<file path="src/rtl/stream_demux_1_n.sv">
`default_nettype none
// ============================================================================
//  Module   : stream_demux_1_n
//  Purpose  : Registered 1:N stream demultiplexer with valid/ready handshake
//             and packet lock. Each accepted input beat is routed to one of
//             CHANNELS outputs through a single output register stage. The
//             destination is latched on the first beat of a packet and held
//             until the beat carrying Data_Last_In.
//
//  Ports    : Clock_In        - clock, rising edge
//             Reset_N_In      - asynchronous active-low reset
//             Enable_In       - permits the start of a new packet
//             Select_In       - destination, sampled on the first beat only
//             Data_In         - input beat
//             Data_Last_In    - last beat of packet
//             Data_Valid_In   - input beat valid
//             Data_Ready_Out  - input beat accepted when valid & ready
//             Data_Out        - buffered beat, shared by all channels
//             Data_Last_Out   - buffered last flag
//             Valid_Out       - one-hot valid for the destination channel
//             Ready_In        - per-channel sink ready
//             Drop_Count_Out  - saturating count of discarded beats
//                               (present only with DEMUX_DROP_COUNT_EN)
//
//  Options  : `define DEMUX_DROP_COUNT_EN to add the drop counter and port.
//
//  Revision : 1.0 - initial release
// ============================================================================
module stream_demux_1_n #(
    parameter int DATA_WIDTH = 8,
    parameter int CHANNELS   = 4
) (
    input  logic                        Clock_In,
    input  logic                        Reset_N_In,
    input  logic                        Enable_In,
    input  logic [((CHANNELS > 2) ? $clog2(CHANNELS) : 1)-1:0] Select_In,
    input  logic [DATA_WIDTH-1:0]       Data_In,
    input  logic                        Data_Last_In,
    input  logic                        Data_Valid_In,
    output logic                        Data_Ready_Out,
    output logic [DATA_WIDTH-1:0]       Data_Out,
    output logic                        Data_Last_Out,
    output logic [CHANNELS-1:0]         Valid_Out,
    input  logic [CHANNELS-1:0]         Ready_In
`ifdef DEMUX_DROP_COUNT_EN
    ,
    output logic [15:0]                 Drop_Count_Out
`endif
);

    localparam int c_sel_width = (CHANNELS > 2) ? $clog2(CHANNELS) : 1;

    localparam logic [0:0] c_st_idle = 1'b0;
    localparam logic [0:0] c_st_pkt  = 1'b1;

    logic [0:0]             r_state;
    logic [0:0]             w_state_next;
    logic [c_sel_width-1:0] r_sel;

    logic                   r_buf_v;
    logic [c_sel_width-1:0] r_buf_sel;
    logic [DATA_WIDTH-1:0]  r_data;
    logic                   r_last;

    logic                   w_gate;
    logic [c_sel_width-1:0] w_route_sel;
    logic                   w_route_oor;
    logic                   w_sink_ready;
    logic                   w_accept;
    logic                   w_load;

    // ------------------------------------------------------------------
    // FSM: state register
    // ------------------------------------------------------------------
    always_ff @(posedge Clock_In or negedge Reset_N_In) begin
        if (!Reset_N_In) begin
            r_state <= c_st_idle;
        end else begin
            r_state <= w_state_next;
        end
    end

    // ------------------------------------------------------------------
    // FSM: next-state logic
    // ------------------------------------------------------------------
    always_comb begin
        w_state_next = r_state;
        case (r_state)
            c_st_idle: if (w_accept && !Data_Last_In) w_state_next = c_st_pkt;
            c_st_pkt:  if (w_accept &&  Data_Last_In) w_state_next = c_st_idle;
            default:   w_state_next = c_st_idle;
        endcase
    end

    // ------------------------------------------------------------------
    // FSM: outputs. In IDLE the live select steers the first beat; once a
    // packet is open the latched select is used and Enable is ignored.
    // ------------------------------------------------------------------
    always_comb begin
        w_gate      = 1'b0;
        w_route_sel = r_sel;
        case (r_state)
            c_st_idle: begin
                w_gate      = Enable_In;
                w_route_sel = Select_In;
            end
            c_st_pkt: begin
                w_gate      = 1'b1;
                w_route_sel = r_sel;
            end
            default: begin
                w_gate      = 1'b0;
                w_route_sel = r_sel;
            end
        endcase
    end

    // Destinations that do not exist are swallowed without touching the
    // output buffer, so they must not wait on it either.
    assign w_route_oor  = (32'(w_route_sel) >= 32'(CHANNELS));

    // Only in-range selects are ever loaded, so the one-hot valid vector
    // already identifies the sink whose ready matters.
    assign w_sink_ready = |(Valid_Out & Ready_In);

    assign Data_Ready_Out = Reset_N_In && w_gate &&
                            (w_route_oor || !r_buf_v || w_sink_ready);

    assign w_accept = Data_Valid_In && Data_Ready_Out;
    assign w_load   = w_accept && !w_route_oor;

    // Packet destination latch
    always_ff @(posedge Clock_In or negedge Reset_N_In) begin
        if (!Reset_N_In) begin
            r_sel <= '0;
        end else if (w_accept && (r_state == c_st_idle)) begin
            r_sel <= Select_In;
        end
    end

    // ------------------------------------------------------------------
    // Output buffer. A load takes priority over a drain, which gives the
    // bubble-free reload when the sink takes the old beat in the same cycle.
    // Data holds whenever nothing is loaded.
    // ------------------------------------------------------------------
    always_ff @(posedge Clock_In or negedge Reset_N_In) begin
        if (!Reset_N_In) begin
            r_buf_v   <= 1'b0;
            r_buf_sel <= '0;
            r_data    <= '0;
            r_last    <= 1'b0;
        end else if (w_load) begin
            r_buf_v   <= 1'b1;
            r_buf_sel <= w_route_sel;
            r_data    <= Data_In;
            r_last    <= Data_Last_In;
        end else if (r_buf_v && w_sink_ready) begin
            r_buf_v   <= 1'b0;
        end
    end

    assign Data_Out      = r_data;
    assign Data_Last_Out = r_last;

    for (genvar i = 0; i < CHANNELS; i++) begin : g_valid
        assign Valid_Out[i] = r_buf_v && (r_buf_sel == c_sel_width'(i));
    end

`ifdef DEMUX_DROP_COUNT_EN
    logic [15:0] r_drop_count;

    always_ff @(posedge Clock_In or negedge Reset_N_In) begin
        if (!Reset_N_In) begin
            r_drop_count <= 16'd0;
        end else if (w_accept && w_route_oor && (r_drop_count != 16'hFFFF)) begin
            r_drop_count <= r_drop_count + 16'd1;
        end
    end

    assign Drop_Count_Out = r_drop_count;
`endif

endmodule
`default_nettype wire

</file>
<file path="config.mk">
export PLATFORM = asap7
export DESIGN_NAME = stream_demux_1_n
export DESIGN_NICKNAME = d
export VERILOG_FILES = /design/src/rtl/stream_demux_1_n.sv
export SDC_FILE = /design/constraint.sdc
export NUM_CORES = 1
export LEC_CHECK = 0
export ABC_AREA = 1
export BUFFER_PORTS_ARGS = -buffer_cell BUFx2_ASAP7_75t_R
export CORE_UTILIZATION = 45
export CORNER = BC
export CTS_CLUSTER_DIAMETER = 25
export DETAILED_ROUTE_END_ITERATION = 16
export GPL_ROUTABILITY_DRIVEN = 0
export PLACE_DENSITY = 0.75
export SYNTH_ARGS = -nofsm -noshare
export SYNTH_HDL_FRONTEND = slang
export SYNTH_SLANG_ARGS = --single-unit
</file>
<file path="constraint.sdc">
# times in ps, capacitances in fF
create_clock -name Clock_In -period 180 [get_ports Clock_In]
set_input_delay 36 -clock Clock_In [delete_from_list [all_inputs] [get_ports Clock_In]]
set_output_delay 36 -clock Clock_In [all_outputs]
set_load 2 [all_outputs]
</file>
==> flow_metrics.py, run 1 <==
metrics = {
    "power": {
        "p_leak_uw": 0.0110,
        "p_comb_share_pct": 58.7,
        "p_sw_uw": 339,
        "p_int_uw": 482,
        "power.share.sequential_pct": 32.6,
        "pwr-share-clk_pct": 8.7,
        "ir_worst_vdd_uv": 17700,
        "netSwitchingFraction_pct": 41.3,
        "power_per_cell_area_nw_per_um2": 40100,
    },
    "cts": {
        "clk_pin_slew_worst_paths_ps": 23,
        "cts_tree": "built",
        "cts_root_buffer": "BUFx2",
        "cts.path.max_buffers": 2,
        "clk_latency_ps": 33,
        "cts.sinks": 15,
        "cts_buffers": 3,
        "hold_buffers": 0,
        "ctsHtreeMaxLevel": 1,
    },
    "critical_path": {
        "r2r-start": "r_buf_v",
        "reg2regPathDepth": 9,
        "end_kind": "output port",
        "ff2ff_setup_slack_ps": -10,
        "worst_ep_required_time_ps": 144,
        "cp_max_fo": 3,
        "crit_type": "reg -> out",
        "cp.arrival_ps": 171,
        "rr_endpoint": "r_sel[0]",
        "critPathLaunchType": "flip-flop",
    },
    "placed_design": {
        "place_inst": 200,
        "io_buffer_count": 32,
        "post-dp-hpwl_um": 210,
        "placed_cell_area_um2": 18.7,
    },
    "yosys": {
        "yosysTopAreaCellShare_pct": 41.7,
        "synth_area_per_cell_um2": 0.132,
        "async_flop_share_pct": 100,
        "netlist_instances": 103,
        "synth_ff_type": "DFFASRHQNx1",
        "synth-seq-cells": 15,
        "yosysWarnings": 1,
        "synth_most_common_cell": "INVx1",
        "yosysSeqAreaShare_pct": 41.7,
        "ys_top_cells_by_area": "DFFASRHQNx1, OAI21x1, NAND2x1",
        "synth_area_um2": 13.6,
        "yosysUniqueCellTypes": 16,
        "synth_area_leader_cell": "DFFASRHQNx1",
        "synthTopCellsByCount": "INVx1, NAND2x1, OAI21x1, DFFASRHQNx1, NOR2x1",
    },
    "drt": {
        "wl_um": 255,
        "viasPerCell": 4.81,
        "post_drt_wl_per_cell_um": 1.18,
        "postRouteAntennaNets": 0,
        "vias": 1038,
        "drc": 0,
        "drtIter0Drc": 35,
        "first_pass_iters": 2,
    },
    "timing": {
        "worst_slack_ps": -27.3,
        "fin_worst_skew_ps": 3.14,
        "clock.fmax_ghz": 4.82,
        "drv_slew": 0,
        "rsz0062_at_grt": "yes",
        "setup_viol": 18,
        "layout_min_cycle_time_ps": 207,
        "hold_violations": 0,
        "fin_setup_tns_ps": -163,
        "worst_pin_slew_ps": 43.7,
        "period_share_pct": 115,
        "slew_headroom_pct": 86.3,
    },
    "hold_path": {
        "hold-path-cell-count": 3,
        "hold_class": "in -> reg",
        "holdPathEnd": "Data_Out[2]",
        "hold_start": "Data_In[2]",
    },
    "layout": {
        "post-route-util_pct": 69.6,
        "register_area_um2": 5.69,
        "area_growth_pct": 50.3,
        "multi_input_area_um2": 6.46,
        "fin_area_um2": 20.5,
        "stdcell_count": 216,
        "nNetsFinal": 196,
        "fill_cells": 154,
        "num_antenna_cells": 0,
        "drive_gt1_share_pct": 43.2,
    },
    "grt": {
        "grt_pass1_vias": 1165,
        "grt_pass1_wl_um": 449,
        "overflow": 0,
        "grt_max_degree": 16,
        "track_usage_pct": 6.16,
    },
    "floorplanning": {
        "dieArea_um2": 56.3,
        "chipHeight_um": 7.50,
        "chipWidth_um": 7.50,
        "rows": 20,
        "start_util_pct": 46.3,
        "ioPinCount": 33,
        "coreArea_um2": 29.5,
    },
    "job": {
        "cap_violations": 0,
    },
    "run_status": {
        "violations": "negative setup slack",
        "status": "finished with violations",
    },
}
-- through the flow --
stage               hold slack, ps  worst slack (ps)  power [uW]
finish                        13.1             -27.3         821
global route                  11.8             -34.4         853
CTS                           12.5             -26.8         824
detailed placement            38.3             -7.06         690
global placement              37.7             -4.66         683
floorplan                     19.1             -7.54         548
-- worst max path at each step --
stage                      start        endpoint  depth (start not counted)  slack (ps)
floorplan                r_buf_v   Data_Last_Out                          8          -8
global placement    r_buf_sel[0]     Data_Out[4]                          9          -5
detailed placement       r_buf_v   Data_Last_Out                          8          -7
CTS                 r_buf_sel[0]  Data_Ready_Out                          6         -27
global route             r_buf_v  Data_Ready_Out                          6         -34
finish                   r_buf_v  Data_Ready_Out                          6         -27
-- cell usage in the layout, fill, tap and decap left out --
cell         count
NOR2x1           8
NAND2x1         15
NOR2x2           3
BUFx2           30
AND2x4           1
AO21x1           4
DFFASRHQNx1     15
INVx1           21
NAND2x2          5
BUFx3           27
AOI21x1          1
OAI21x1         16
INVx2            4
BUFx6f           5
NAND3x1          5
INVx4            1
TIEHIx1         15
-- routing by layer --
metal | global-route usage [%] | share of wire, % | up-vias | wire length [um]
M1 | - | - | 435 | -
M2 | 10.9 | 31 | 526 | 79
M3 | 12.7 | 51 | 50 | 131
M4 | 1.81 | 6.7 | 27 | 17
M5 | 4.81 | 10 | 0 | 26
M6 | 0 | 0 | 0 | 0
M7 | 0 | 0 | - | 0
-- power groups by stage --
stage	logic [uW]	registers [uW]	clock network, uW
after global placement	411	273	0
after detailed placement	416	274	0
after CTS	483	268	73.3
after floorplan	280	268	0
final	482	267	71.6
after global routing	504	272	77.6
-- flip-flops by register name, indices dropped and copies added, names as in the netlist --
| signal | flops |
|---|---|
| Data_Last_Out | 1 |
| r_buf_sel | 2 |
| r_sel | 2 |
| r_state | 1 |
| Data_Out | 8 |
| r_buf_v | 1 |
-- critical path: stages (launching register included) --
cell and delay, ps:
DFFASRHQNx1 59, NOR2x2 15, NAND2x1 14, NOR2x1 10, NOR2x1 12, AOI21x1 11, BUFx3 16
-- cell type report --
type                    count  area share [%]
inverters                  25            5.62
clock buffers               3            1.07
tie cells                  15            3.20
well taps                  40            5.69
repair buffers             59            24.7
clock inverters             1           0.427
multi-input cells          58            31.5
flip-flops and latches     15            27.8
-- repair_timing --
action	in CTS	in global routing
setup endpoints to repair	19	20
resized for setup	15	1
pin swaps	12	7
setup buffers	10	2
gates cloned	2	0
-- kinds of logic after synthesis --
kind of cell	Yosys count	synth area share (%)
and+or+nand+nor	37	29.0
AOI/OAI and AO/OA	21	17.1
DFF	15	41.7
other	1	0.321
buffers and inverters	29	11.9
No activity file was read; power rests on OpenSTA's default activity.
==> run 2, diff against run 1 <==
--- a/config.mk
+++ b/config.mk
@@ -9,3 +9,3 @@
 export BUFFER_PORTS_ARGS = -buffer_cell BUFx2_ASAP7_75t_R
-export CORE_UTILIZATION = 45
+export CORE_UTILIZATION = 46
 export CORNER = BC
@@ -14,3 +14,3 @@
 export GPL_ROUTABILITY_DRIVEN = 0
-export PLACE_DENSITY = 0.75
+export PLACE_DENSITY = 0.76
 export SYNTH_ARGS = -nofsm -noshare
--- a/constraint.sdc
+++ b/constraint.sdc
@@ -4,2 +4,2 @@
 set_output_delay 36 -clock Clock_In [all_outputs]
-set_load 2 [all_outputs]
+set_load 10 [all_outputs]
==> flow_metrics.py, run 2 (synthesized netlist as in run 1, its figures left out) <==
metrics = {
    "placed_design": {
        "io_buffer_count": 32,
        "post-dp-hpwl_um": 214,
        "place_inst": 195,
    },
    "timing": {
        "worst_pin_slew_ps": 41.9,
        "drv_slew": 0,
        "clock.fmax_ghz": 4.70,
        "fin_setup_tns_ps": -315,
        "rsz0062_at_grt": "yes",
        "fin_worst_skew_ps": 2.28,
        "layout_min_cycle_time_ps": 213,
        "slew_headroom_pct": 86.9,
        "whs_ps": 14.3,
        "worst_slack_ps": -32.6,
        "period_share_pct": 118,
        "setup_viol": 19,
        "hold_violations": 0,
    },
    "floorplanning": {
        "chipHeight_um": 7.44,
        "coreArea_um2": 27.7,
        "ioPinCount": 33,
        "dieArea_um2": 55.4,
        "rows": 19,
        "start_util_pct": 49.2,
        "chipWidth_um": 7.44,
    },
    "power": {
        "totalPowerFinal_uw": 1000,
        "p_sw_uw": 494,
        "p_leak_uw": 0.0116,
        "netSwitchingFraction_pct": 49.2,
        "p_int_uw": 511,
        "power_per_cell_area_nw_per_um2": 48100,
        "power.share.sequential_pct": 26.0,
        "pwr-share-clk_pct": 10.1,
        "p_comb_share_pct": 63.9,
        "ir_worst_vdd_uv": 22700,
    },
    "layout": {
        "post-route-util_pct": 75.4,
        "final_cell_mix": "BUFx2, INVx1, OAI21x1, BUFx3",
        "largest_register_ffs": 8,
        "area_growth_pct": 53.2,
        "stdcell_count": 207,
        "nNetsFinal": 189,
        "num_antenna_cells": 0,
        "drive_gt1_share_pct": 46.7,
        "final_common_cell": "BUFx2",
    },
    "drt": {
        "vias": 1020,
        "first_pass_iters": 2,
        "postRouteAntennaNets": 0,
        "wl_um": 259,
        "post_drt_wl_per_cell_um": 1.25,
        "drtIter0Drc": 15,
        "viasPerCell": 4.93,
        "drc": 0,
    },
    "cts": {
        "ctsHtreeMaxLevel": 1,
        "hold_buffers": 0,
        "clk_latency_ps": 32,
        "cts_buffers": 3,
        "clk_pin_slew_worst_paths_ps": 21,
        "cts_tree": "built",
        "cts.path.max_buffers": 2,
        "cts.sinks": 15,
        "cts_root_buffer": "BUFx2",
    },
    "critical_path": {
        "ff2ff_setup_slack_ps": -23,
        "crit_type": "reg -> out",
        "critPathLaunchType": "flip-flop",
        "reg2regPathDepth": 10,
        "cp.arrival_ps": 177,
        "path_cells": "BUFx3 > INVx2 > OAI21x1 > NOR2x1 > AOI21x1 > BUFx6f",
        "end_kind": "output port",
        "max_stage_delay_ps": 59,
        "cp_max_fo": 3,
        "rr_endpoint": "Data_Out[3]",
        "cp_top_family": "flip-flops",
        "r2r-start": "r_buf_v",
        "path_buf_inv": 3,
        "slowest_stage": "DFFASRHQNx1",
        "worst_ep_required_time_ps": 144,
    },
    "hold_path": {
        "hold_class": "in -> async",
    },
    "run_status": {
        "violations": "negative setup slack",
        "status": "finished with violations",
    },
    "grt": {
        "track_usage_pct": 6.21,
        "grt_max_degree": 16,
        "grt_pass1_wl_um": 448,
        "overflow": 0,
        "grt_pass1_vias": 1080,
    },
    "job": {
        "cap_violations": 0,
    },
}
run 2: cell types whose count changed in the layout (fill, tap and decap cells not counted):
cell,change
INVx4,-1
INVx1,-1
BUFx3,-11
NAND2x2,+7
INVx2,+1
NAND3x2,+2
BUFx6f,+4
NAND3x1,-2
NAND2x1,-7
BUFx12,+1
run 2: layout make-up:
class / count / area, um2
multi-input combinational: 58 / 7.13
fill: 144 / 6.82
sequential: 15 / 5.69
timing repair buffer: 52 / 4.68
inverter: 25 / 1.17
tap: 38 / 1.11
tie: 15 / 0.656
clock buffer: 4 / 0.452
run 2: layer usage:
metal	track usage, %	routed length [um]	vias to the layer above	share of wire, %
M1	-	-	419	-
M2	11.4	79	515	31
M3	13.5	140	61	54
M4	1.88	22	25	8.5
M5	3.40	17	0	6.6
M6	0	0	0	0
M7	0	0	-	0
run 2: worst register-to-register path, stage by stage, from the launching register on:
cell	delay [ps]
DFFASRHQNx1	59
BUFx3	23
INVx2	6
OAI21x1	10
BUFx3	16
INVx2	5
NAND2x1	6
OAI21x1	13
NOR2x2	18
BUFx6f	23
OAI21x1	13
run 2: repair_timing:
action / in CTS / in global routing
setup endpoints to repair: 18 / 19
pin swaps: 10 / 6
setup buffers: 7 / 2
gates cloned: 1 / 0
resized for setup: 30 / 5
run 2: power by group through the flow:
| stage | sequential (uW) | combinational (uW) | clock (uW) |
|---|---|---|---|
| after floorplan | 268 | 430 | 0 |
| after global placement | 269 | 553 | 0 |
| after detailed placement | 271 | 559 | 0 |
| after CTS | 261 | 637 | 103 |
| after global routing | 265 | 663 | 107 |
| final | 261 | 642 | 102 |
run 2: stage by stage:
step	cell area (um2)	setup slack [ps]
2_1_floorplan	14.2	-34.9
3_5_place_dp	18.4	-17.0
3_3_place_gp	18.4	-14.0
4_1_cts	20.5	-30.5
6_report	20.9	-32.6
5_1_grt	20.9	-38.5
run 2: worst max path at each step:
stage,slack [ps],depth (start not counted),startpoint,endpoint
global placement,-14,6,r_buf_v,Data_Ready_Out
global route,-38,6,r_buf_v,Data_Ready_Out
CTS,-30,6,r_buf_v,Data_Ready_Out
finish,-33,6,r_buf_v,Data_Ready_Out
floorplan,-35,8,r_buf_v,r_sel[0]
detailed placement,-17,6,r_buf_v,Data_Ready_Out
==> run 3, diff against run 2 <==
Settings changed: CELL_PAD_IN_SITES_DETAIL_PLACEMENT from default to 1, CELL_PAD_IN_SITES_GLOBAL_PLACEMENT from default to 2, CORE_UTILIZATION 46 to 29, PLACE_DENSITY 0.76 to default, PLACE_DENSITY_LB_ADDON from default to 0.1.
==> flow_metrics.py, run 3 (synthesized netlist as in run 1, its figures left out) <==
metrics = {
    "run_status": {
        "status": "finished with violations",
        "violations": "negative setup slack",
    },
    "layout": {
        "nNetsFinal": 194,
        "num_antenna_cells": 0,
        "fill_cells": 321,
        "register_area_um2": 5.69,
        "final_common_cell": "BUFx2",
        "drive_gt1_share_pct": 44.3,
        "final_cell_mix": "BUFx2, INVx1, BUFx3, OAI21x1",
        "largest_register_ffs": 8,
        "multi_input_area_um2": 6.58,
        "post-route-util_pct": 46.1,
        "area_growth_pct": 55.3,
    },
    "floorplanning": {
        "coreArea_um2": 45.9,
        "chipWidth_um": 8.86,
        "rows": 25,
        "ioPinCount": 33,
        "start_util_pct": 29.7,
        "chipHeight_um": 8.86,
        "dieArea_um2": 78.4,
    },
    "drt": {
        "drc": 0,
        "postRouteAntennaNets": 0,
        "vias": 1032,
        "first_pass_iters": 3,
        "drtIter0Drc": 11,
        "viasPerCell": 4.61,
        "wl_um": 296,
        "post_drt_wl_per_cell_um": 1.32,
    },
    "power": {
        "p_comb_share_pct": 64.8,
        "power_per_cell_area_nw_per_um2": 49000,
        "p_sw_uw": 501,
        "pwr-share-clk_pct": 10.2,
        "ir_worst_vdd_uv": 5620,
        "p_leak_uw": 0.0116,
        "power.share.sequential_pct": 25.0,
        "p_int_uw": 535,
        "netSwitchingFraction_pct": 48.4,
    },
    "timing": {
        "period_share_pct": 118,
        "drv_slew": 0,
        "slew_headroom_pct": 88.5,
        "fin_worst_skew_ps": 2.15,
        "worst_slack_ps": -31.9,
        "hold_violations": 0,
        "clock.fmax_ghz": 4.72,
        "rsz0062_at_grt": "yes",
        "worst_pin_slew_ps": 36.6,
        "setup_viol": 20,
        "layout_min_cycle_time_ps": 212,
    },
    "critical_path": {
        "worst_path_most_repeated_cell": "NOR2x1",
        "crit_type": "reg -> out",
        "path_buf_inv": 2,
        "reg2regPathDepth": 10,
        "cp_max_fo": 3,
        "cp.arrival_ps": 176,
        "worst-path-stages": 7,
        "max_stage_delay_ps": 46,
        "critPathLaunchType": "flip-flop",
        "cp_top_family": "simple AND/OR/NAND/NOR gates",
        "slowest_stage": "DFFASRHQNx1",
        "path_cells": "BUFx3 > NOR2x2 > NAND2x2 > NOR2x1 > NOR2x1 > AOI21x1 > BUFx6f",
        "end_kind": "output port",
        "worst_ep_required_time_ps": 144,
    },
    "cts": {
        "cts.path.max_buffers": 2,
        "clk_pin_slew_worst_paths_ps": 22,
        "cts.sinks": 15,
        "cts_buffers": 3,
        "ctsHtreeMaxLevel": 1,
        "cts_root_buffer": "BUFx2",
        "hold_buffers": 0,
        "clk_latency_ps": 33,
        "cts_tree": "built",
    },
    "placed_design": {
        "io_buffer_count": 32,
        "post-dp-hpwl_um": 233,
        "dp_slack_ps": -19.3,
    },
    "grt": {
        "grt_max_degree": 16,
        "grt_pass1_vias": 1129,
        "grt_pass1_wl_um": 485,
        "overflow": 0,
        "track_usage_pct": 5.02,
    },
    "hold_path": {
        "hold_class": "in -> async",
    },
    "job": {
        "cap_violations": 0,
    },
}
## run 3: path summary, 6_finish.rpt
check	endpoint	start	slack, ps
max	Data_Ready_Out	r_buf_v	-32
max reg2reg	r_sel[0]	r_buf_v	-9
min reg2reg	Data_Out[1]	Data_Out[1]	38
min	r_state	Reset_N_In	13
max in group asynchronous	r_buf_v	Reset_N_In	153
min in group Clock_In	Data_Out[6]	Data_In[6]	14
## run 3: per-stage QoR
stage          cell area [um2]  setup TNS [ps]  power (uW)  hold WS [ps]  cells
6_report                  21.2            -193        1040          13.4    224
5_1_grt                   21.2            -328        1070          12.3    224
4_1_cts                   20.8            -134        1020          13.2    221
3_5_place_dp              18.9           -62.7         837          38.3    208
3_3_place_gp              18.9           -34.4         832          37.8    208
2_1_floorplan             14.2            -151         698          19.1    117
## run 3: per-layer routing
layer	GRT usage, %	wire [um]	part of all wire, %	vias to the layer above
M1	-	-	-	431
M2	9.59	105	35	540
M3	10.4	154	52	39
M4	1.64	18	6.1	22
M5	2.82	18	6.1	0
M6	0	0	0	0
M7	0	0	0	-
## run 3: repair_timing
item / 4_1_cts / 5_1_grt
endpoints found under the setup margin: 17 / 20
cloned: 1 / 0
pin swaps: 4 / 3
setup buffers: 8 / 4
gates resized for setup: 22 / 3
## run 3: final cells by class
cell class	instances	share of cell area (%)
well taps	50	6.89
tie cells	15	3.10
multi-input cells	58	31.1
clock buffers	4	2.13
repair buffers	57	24.4
flip-flops and latches	15	26.9
inverters	25	5.51
## run 3: power groups by stage
stage / sequential (uW) / combinational [uW] / clock [uW]
after floorplan: 268 / 430 / 0
after global placement: 269 / 563 / 0
after detailed placement: 271 / 566 / 0
after CTS: 260 / 654 / 106
after global routing: 263 / 697 / 111
final: 259 / 672 / 106
